===== src/rtl/l2_port_arbiter.sv =====
// Sticky-ownership arbiter sharing one L2 port between icache and dcache; registered grant (one cycle from IDLE), combinational forwarding while granted.
// Non-owners wait with fulfilled low until the owner drops valid; optional L2_ARB_PERF_CNT_EN adds grant/wait counters.
package l2_arb_pkg;
  typedef enum logic [1:0] {LOAD = 2'd0, STORE = 2'd1, CLFLUSH = 2'd2} memory_operation_e;
endpackage

module l2_port_arbiter
  import l2_arb_pkg::*;
#(
  parameter int XLEN     = 32,
  parameter int ARB_MODE = 0
) (
  input  logic              clk,
  input  logic              reset,
`ifdef L2_ARB_PERF_CNT_EN
  output logic [31:0]       ic_grant_count,
  output logic [31:0]       dc_grant_count,
  output logic [31:0]       ic_wait_cycles,
  output logic [31:0]       dc_wait_cycles,
`endif
  input  logic [XLEN-1:0]   ic_req_address,
  input  memory_operation_e ic_req_type,
  input  logic              ic_req_valid,
  input  logic [XLEN-1:0]   ic_word_to_store,
  output logic [XLEN-1:0]   ic_fetched_word,
  output logic              ic_req_fulfilled,
  input  logic [XLEN-1:0]   dc_req_address,
  input  memory_operation_e dc_req_type,
  input  logic              dc_req_valid,
  input  logic [XLEN-1:0]   dc_word_to_store,
  output logic [XLEN-1:0]   dc_fetched_word,
  output logic              dc_req_fulfilled,
  output logic [XLEN-1:0]   l2_req_address,
  output memory_operation_e l2_req_type,
  output logic              l2_req_valid,
  output logic [XLEN-1:0]   l2_word_to_store,
  input  logic [XLEN-1:0]   l2_fetched_word,
  input  logic              l2_req_fulfilled
);

  typedef enum logic [1:0] {IDLE, GRANT_IC, GRANT_DC} state_e;
  typedef enum logic {OWNER_IC, OWNER_DC} owner_e;

  state_e r_state;
  owner_e r_last_owner;
  logic   w_tie_dc;
  logic   w_go_ic;
  logic   w_go_dc;
  logic   w_release;

  // A tie goes to DC in fixed-priority mode, otherwise to whoever did not own last.
  always_comb begin
    w_tie_dc  = (ARB_MODE == 1) || (r_last_owner == OWNER_IC);
    w_go_ic   = 1'b0;
    w_go_dc   = 1'b0;
    w_release = 1'b0;
    case (r_state)
      IDLE: begin
        w_go_ic = ic_req_valid & (~dc_req_valid | ~w_tie_dc);
        w_go_dc = dc_req_valid & (~ic_req_valid | w_tie_dc);
      end
      GRANT_IC: begin
        w_release = ~ic_req_valid;
        w_go_dc   = ~ic_req_valid & dc_req_valid;
      end
      GRANT_DC: begin
        w_release = ~dc_req_valid;
        w_go_ic   = ~dc_req_valid & ic_req_valid;
      end
      default: ;
    endcase
  end

  always_ff @(posedge clk) begin
    if (reset) begin
      r_state      <= IDLE;
      r_last_owner <= OWNER_IC;
    end else begin
      if (w_release) r_last_owner <= (r_state == GRANT_DC) ? OWNER_DC : OWNER_IC;
      if (w_go_ic)        r_state <= GRANT_IC;
      else if (w_go_dc)   r_state <= GRANT_DC;
      else if (w_release) r_state <= IDLE;
    end
  end

  // Owner's request is forwarded combinationally; valid and fulfilment are masked during reset.
  always_comb begin
    l2_req_address   = '0;
    l2_req_type      = LOAD;
    l2_req_valid     = 1'b0;
    l2_word_to_store = '0;
    ic_req_fulfilled = 1'b0;
    dc_req_fulfilled = 1'b0;
    case (r_state)
      GRANT_IC: begin
        l2_req_address   = ic_req_address;
        l2_req_type      = ic_req_type;
        l2_req_valid     = ic_req_valid & ~reset;
        l2_word_to_store = ic_word_to_store;
        ic_req_fulfilled = l2_req_fulfilled & ~reset;
      end
      GRANT_DC: begin
        l2_req_address   = dc_req_address;
        l2_req_type      = dc_req_type;
        l2_req_valid     = dc_req_valid & ~reset;
        l2_word_to_store = dc_word_to_store;
        dc_req_fulfilled = l2_req_fulfilled & ~reset;
      end
      default: ;
    endcase
  end

  assign ic_fetched_word = l2_fetched_word;
  assign dc_fetched_word = l2_fetched_word;

`ifdef L2_ARB_PERF_CNT_EN
  localparam logic [31:0] CNT_MAX = 32'hFFFF_FFFF;
  logic [31:0] r_ic_grant_count;
  logic [31:0] r_dc_grant_count;
  logic [31:0] r_ic_wait_cycles;
  logic [31:0] r_dc_wait_cycles;

  always_ff @(posedge clk) begin
    if (reset) begin
      r_ic_grant_count <= '0;
      r_dc_grant_count <= '0;
      r_ic_wait_cycles <= '0;
      r_dc_wait_cycles <= '0;
    end else begin
      if (w_go_ic && r_ic_grant_count != CNT_MAX) r_ic_grant_count <= r_ic_grant_count + 32'd1;
      if (w_go_dc && r_dc_grant_count != CNT_MAX) r_dc_grant_count <= r_dc_grant_count + 32'd1;
      if (ic_req_valid && r_state != GRANT_IC && r_ic_wait_cycles != CNT_MAX)
        r_ic_wait_cycles <= r_ic_wait_cycles + 32'd1;
      if (dc_req_valid && r_state != GRANT_DC && r_dc_wait_cycles != CNT_MAX)
        r_dc_wait_cycles <= r_dc_wait_cycles + 32'd1;
    end
  end

  assign ic_grant_count = r_ic_grant_count;
  assign dc_grant_count = r_dc_grant_count;
  assign ic_wait_cycles = r_ic_wait_cycles;
  assign dc_wait_cycles = r_dc_wait_cycles;
`endif

endmodule


===== config.mk =====
export PLATFORM = ihp-sg13g2
export DESIGN_NAME = l2_port_arbiter
export DESIGN_NICKNAME = d
export VERILOG_FILES = /design/src/rtl/l2_port_arbiter.sv
export SDC_FILE = /design/constraint.sdc
export NUM_CORES = 1
export LEC_CHECK = 0
export ABC_CLOCK_PERIOD_IN_PS = 800
export BUFFER_PORTS_ARGS = -buffer_cell sg13g2_buf_1
export CORE_MARGIN = 20
export CORE_UTILIZATION = 28
export CTS_BUF_LIST = sg13g2_buf_8
export DETAILED_ROUTE_END_ITERATION = 10
export PLACE_DENSITY = 0.85
export SYNTH_ARGS = -nofsm -noshare
export SYNTH_HDL_FRONTEND = slang
export SYNTH_SLANG_ARGS = --single-unit

===== constraint.sdc =====
create_clock -name clk -period 0.8 [get_ports clk]
set_input_delay 0.04 -clock clk [delete_from_list [all_inputs] [get_ports clk]]
set_output_delay 0.04 -clock clk [all_outputs]
set_load 0.01 [all_outputs]

==> results.tsv <==
metric	value	unit
status	finished, violations left	
failing checks	setup timing	
nets@finish	577	
largest net degree at the start of global routing	9	
antenna violations before repair	0	
Core Box Area	7850	um2
area of the multi-input gates	904	um2
tap cells	0	
syn_area_per_cell	9.58	um2
CP required	0.76	ns
Tmin final	0.942	ns
YS warnings	1	
PD cells	401	nW/um2
Metal4 Use GR	0	
crit share post-route	1.18	
htree depth	1	
share of layout cells above drive strength 1	0.236	
post-synthesis register bit count	3	
max-fanout violation count	0	
Worst IR Drop VDD	3.60	mV
cell mode on critical path	buf_1	
Rows	23	
PnR worst setup slack	-0.142	ns
CP max FO	7	
Final Cell Area	3930	um2
routed vias	2111	
post-route ant nets	0	
Mapped Cells	239	
mean routed wirelength per cell	28.9	um
Max Clk Rate	1060	MHz
fin. max-slew vios	0	
final hold violations	0	
DP HPWL	10000	um
Initial Util	0.292	
max_slew headroom	0.952	
clock sink total	3	
detailed-route DRC error count	0	
setup violators final	67	
Die Wd	130	um
GR peak layer	Metal2	
mux cell area share after synthesis	0	
FF+latch area	151	um2
Fillers	452	
TritonCTS Buffers	3	
crit end category	output pin	
Die H	130	um
skew final	0.00114	ns
number of global-route vias before repair	2156	
Via-to-Cell Ratio	5.19	
Clock transition at path regs	0.02	ns
Metal3 Usage GRT	0.152	
final WL	11800	um
worst path buffer plus inverter count	5	
CP cell instances	buf_1 > nor2b_2 > buf_8 > buf_2 > a22oi_1 > inv_1 > buf_1	
Yosys Chip Area	2290	um2
CP startpoint kind	register	
aggregate global-route resource usage	0.0888	
total power	1580	uW
# port buffers	205	
Yosys cell types	17	
area delta synth->final	71.8	%
XOR/XNOR Fraction of Synth Area	0	
arrival time at the worst endpoint	0.90	ns
Top Ports	302	
first-pass GRT wire length	16700	um
post-synthesis simple-gate area fraction	0.0357	
global placement routability congestion	0.680	
clock root cell	buf_8	
die area	17000	um2
RSZ-0062 raised after global routing	yes	
DRT iter0 DRCs	150	
leakage power	0.287	uW
clock latency on the worst-skew pair	0.12	ns
grt ovf	0	
n_diodes	0	
Max-Cap Viols	0	
Metal2 Resource Use GR	0.209	
placed inst area	3340	um2
post-synthesis sequential area ratio	0.0643	
Tightest Pin Transition	0.120	ns
CTS tree	built	
Worst path max stage delay	0.18	ns
CP delay by family, top	buffers and inverters	
kind of critical path	reg -> out	
CTS Buffer Depth	2	
Worst path slowest cell	dfrbpq_2	
cell count after placement	393	
compound-gate portion of the synthesized area	0.353	
Hold WC Path Type	in -> out	
CTS Hold Bufs	0	
largest family of logic cells by synthesized area	buffers and inverters	
Layout Cells excl Fill	407	
Post-Synthesis Cell Area	2290	um2
1st-pass router iterations	4	
per-stage QoR:
| step | utilization | setup WS, ns | hold WS (ns) | TNS [ns] |
|---|---|---|---|---|
| 6_report | 0.501 | -0.142 | 0.0800 | -6.84 |
| 5_1_grt | 0.501 | -0.200 | 0.0801 | -10.95 |
| 4_1_cts | 0.485 | -0.152 | 0.0801 | -7.64 |
| 3_5_place_dp | 0.426 | -0.0679 | 0.0801 | -1.55 |
| 3_3_place_gp | 0.426 | -0.0432 | 0.0801 | -0.461 |
| 2_1_floorplan | - | 0.0577 | 0.0927 | 0 |
logic make-up after synthesis:
group,after synthesis
DFF,3
other,1
AOI/OAI and AO/OA,76
buffers and inverters,150
and+or+nand+nor,9
synthesized netlist by cell type:
master | count | share of area
buf_2 | 4 | 0.016
o21ai_1 | 6 | 0.024
buf_16 | 4 | 0.079
nor2b_1 | 3 | 0.012
inv_1 | 69 | 0.16
dfrbpq_1 | 3 | 0.064
buf_4 | 3 | 0.019
nand2b_1 | 1 | 0.0040
tiehi | 1 | 0.0032
buf_8 | 6 | 0.062
nor3_1 | 2 | 0.0079
nor2b_2 | 1 | 0.0056
a21oi_1 | 3 | 0.012
nand2_1 | 1 | 0.0032
nor2_1 | 1 | 0.0032
a22oi_1 | 67 | 0.32
buf_1 | 64 | 0.20
power breakdown:
| group | switching, uW | internal, uW | total [uW] |
|---|---|---|---|
| registers | 6.42 | 221 | 228 |
| logic | 448 | 550 | 998 |
| clock network | 72.1 | 278 | 350 |
area by class of cell:
type | instances | share of cell area
repair buffers | 243 | 0.612
multi-input cells | 85 | 0.230
inverters | 69 | 0.0955
flip-flops and latches | 3 | 0.0383
clock buffers | 3 | 0.0180
tie cells | 3 | 0.00554
clock inverters | 1 | 0.00138
flip-flops by register name, indices dropped and copies added, names as in the netlist:
name          cells
r_state           2
r_last_owner      1
per-layer routing:
| layer | vias up | wire, um | share of wire |
|---|---|---|---|
| Metal1 | 1051 | - | - |
| Metal2 | 1005 | 5630 | 0.48 |
| Metal3 | 55 | 5910 | 0.50 |
| Metal4 | 0 | 240 | 0.020 |
| Metal5 | - | 0 | 0 |
timing repair:
| item | CTS | global route |
|---|---|---|
| gates cloned | 0 | 0 |
| pin swaps | 34 | 25 |
| endpoints found under the setup margin | 68 | 69 |
| gates resized for setup | 84 | 9 |
| setup buffers | 8 | 2 |
placed cells by master, fill, tap and decap left out, drive strengths merged:
| master | synthesis | routed |
|---|---|---|
| nor3 | 2 | 2 |
| o21ai | 6 | 6 |
| nor2b | 4 | 4 |
| tiehi | 1 | 3 |
| inv | 69 | 70 |
| a21oi | 3 | 3 |
| dfrbpq | 3 | 3 |
| buf | 81 | 246 |
| a22oi | 67 | 67 |
| nand2b | 1 | 1 |
| nand2 | 1 | 1 |
| nor2 | 1 | 1 |
worst paths after layout:
kind | from | to | slack (ns) | depth (start not counted)
setup reg to reg | r_state[0] | r_state[1] | 0.12 | 4
hold / removal | l2_fetched_word[9] | dc_fetched_word[9] | 0.08 | 0
setup / recovery | r_state[0] | l2_req_address[6] | -0.14 | 7
hold reg to reg | r_last_owner | r_last_owner | 0.34 | 2
(Power assumes the default switching activity.)
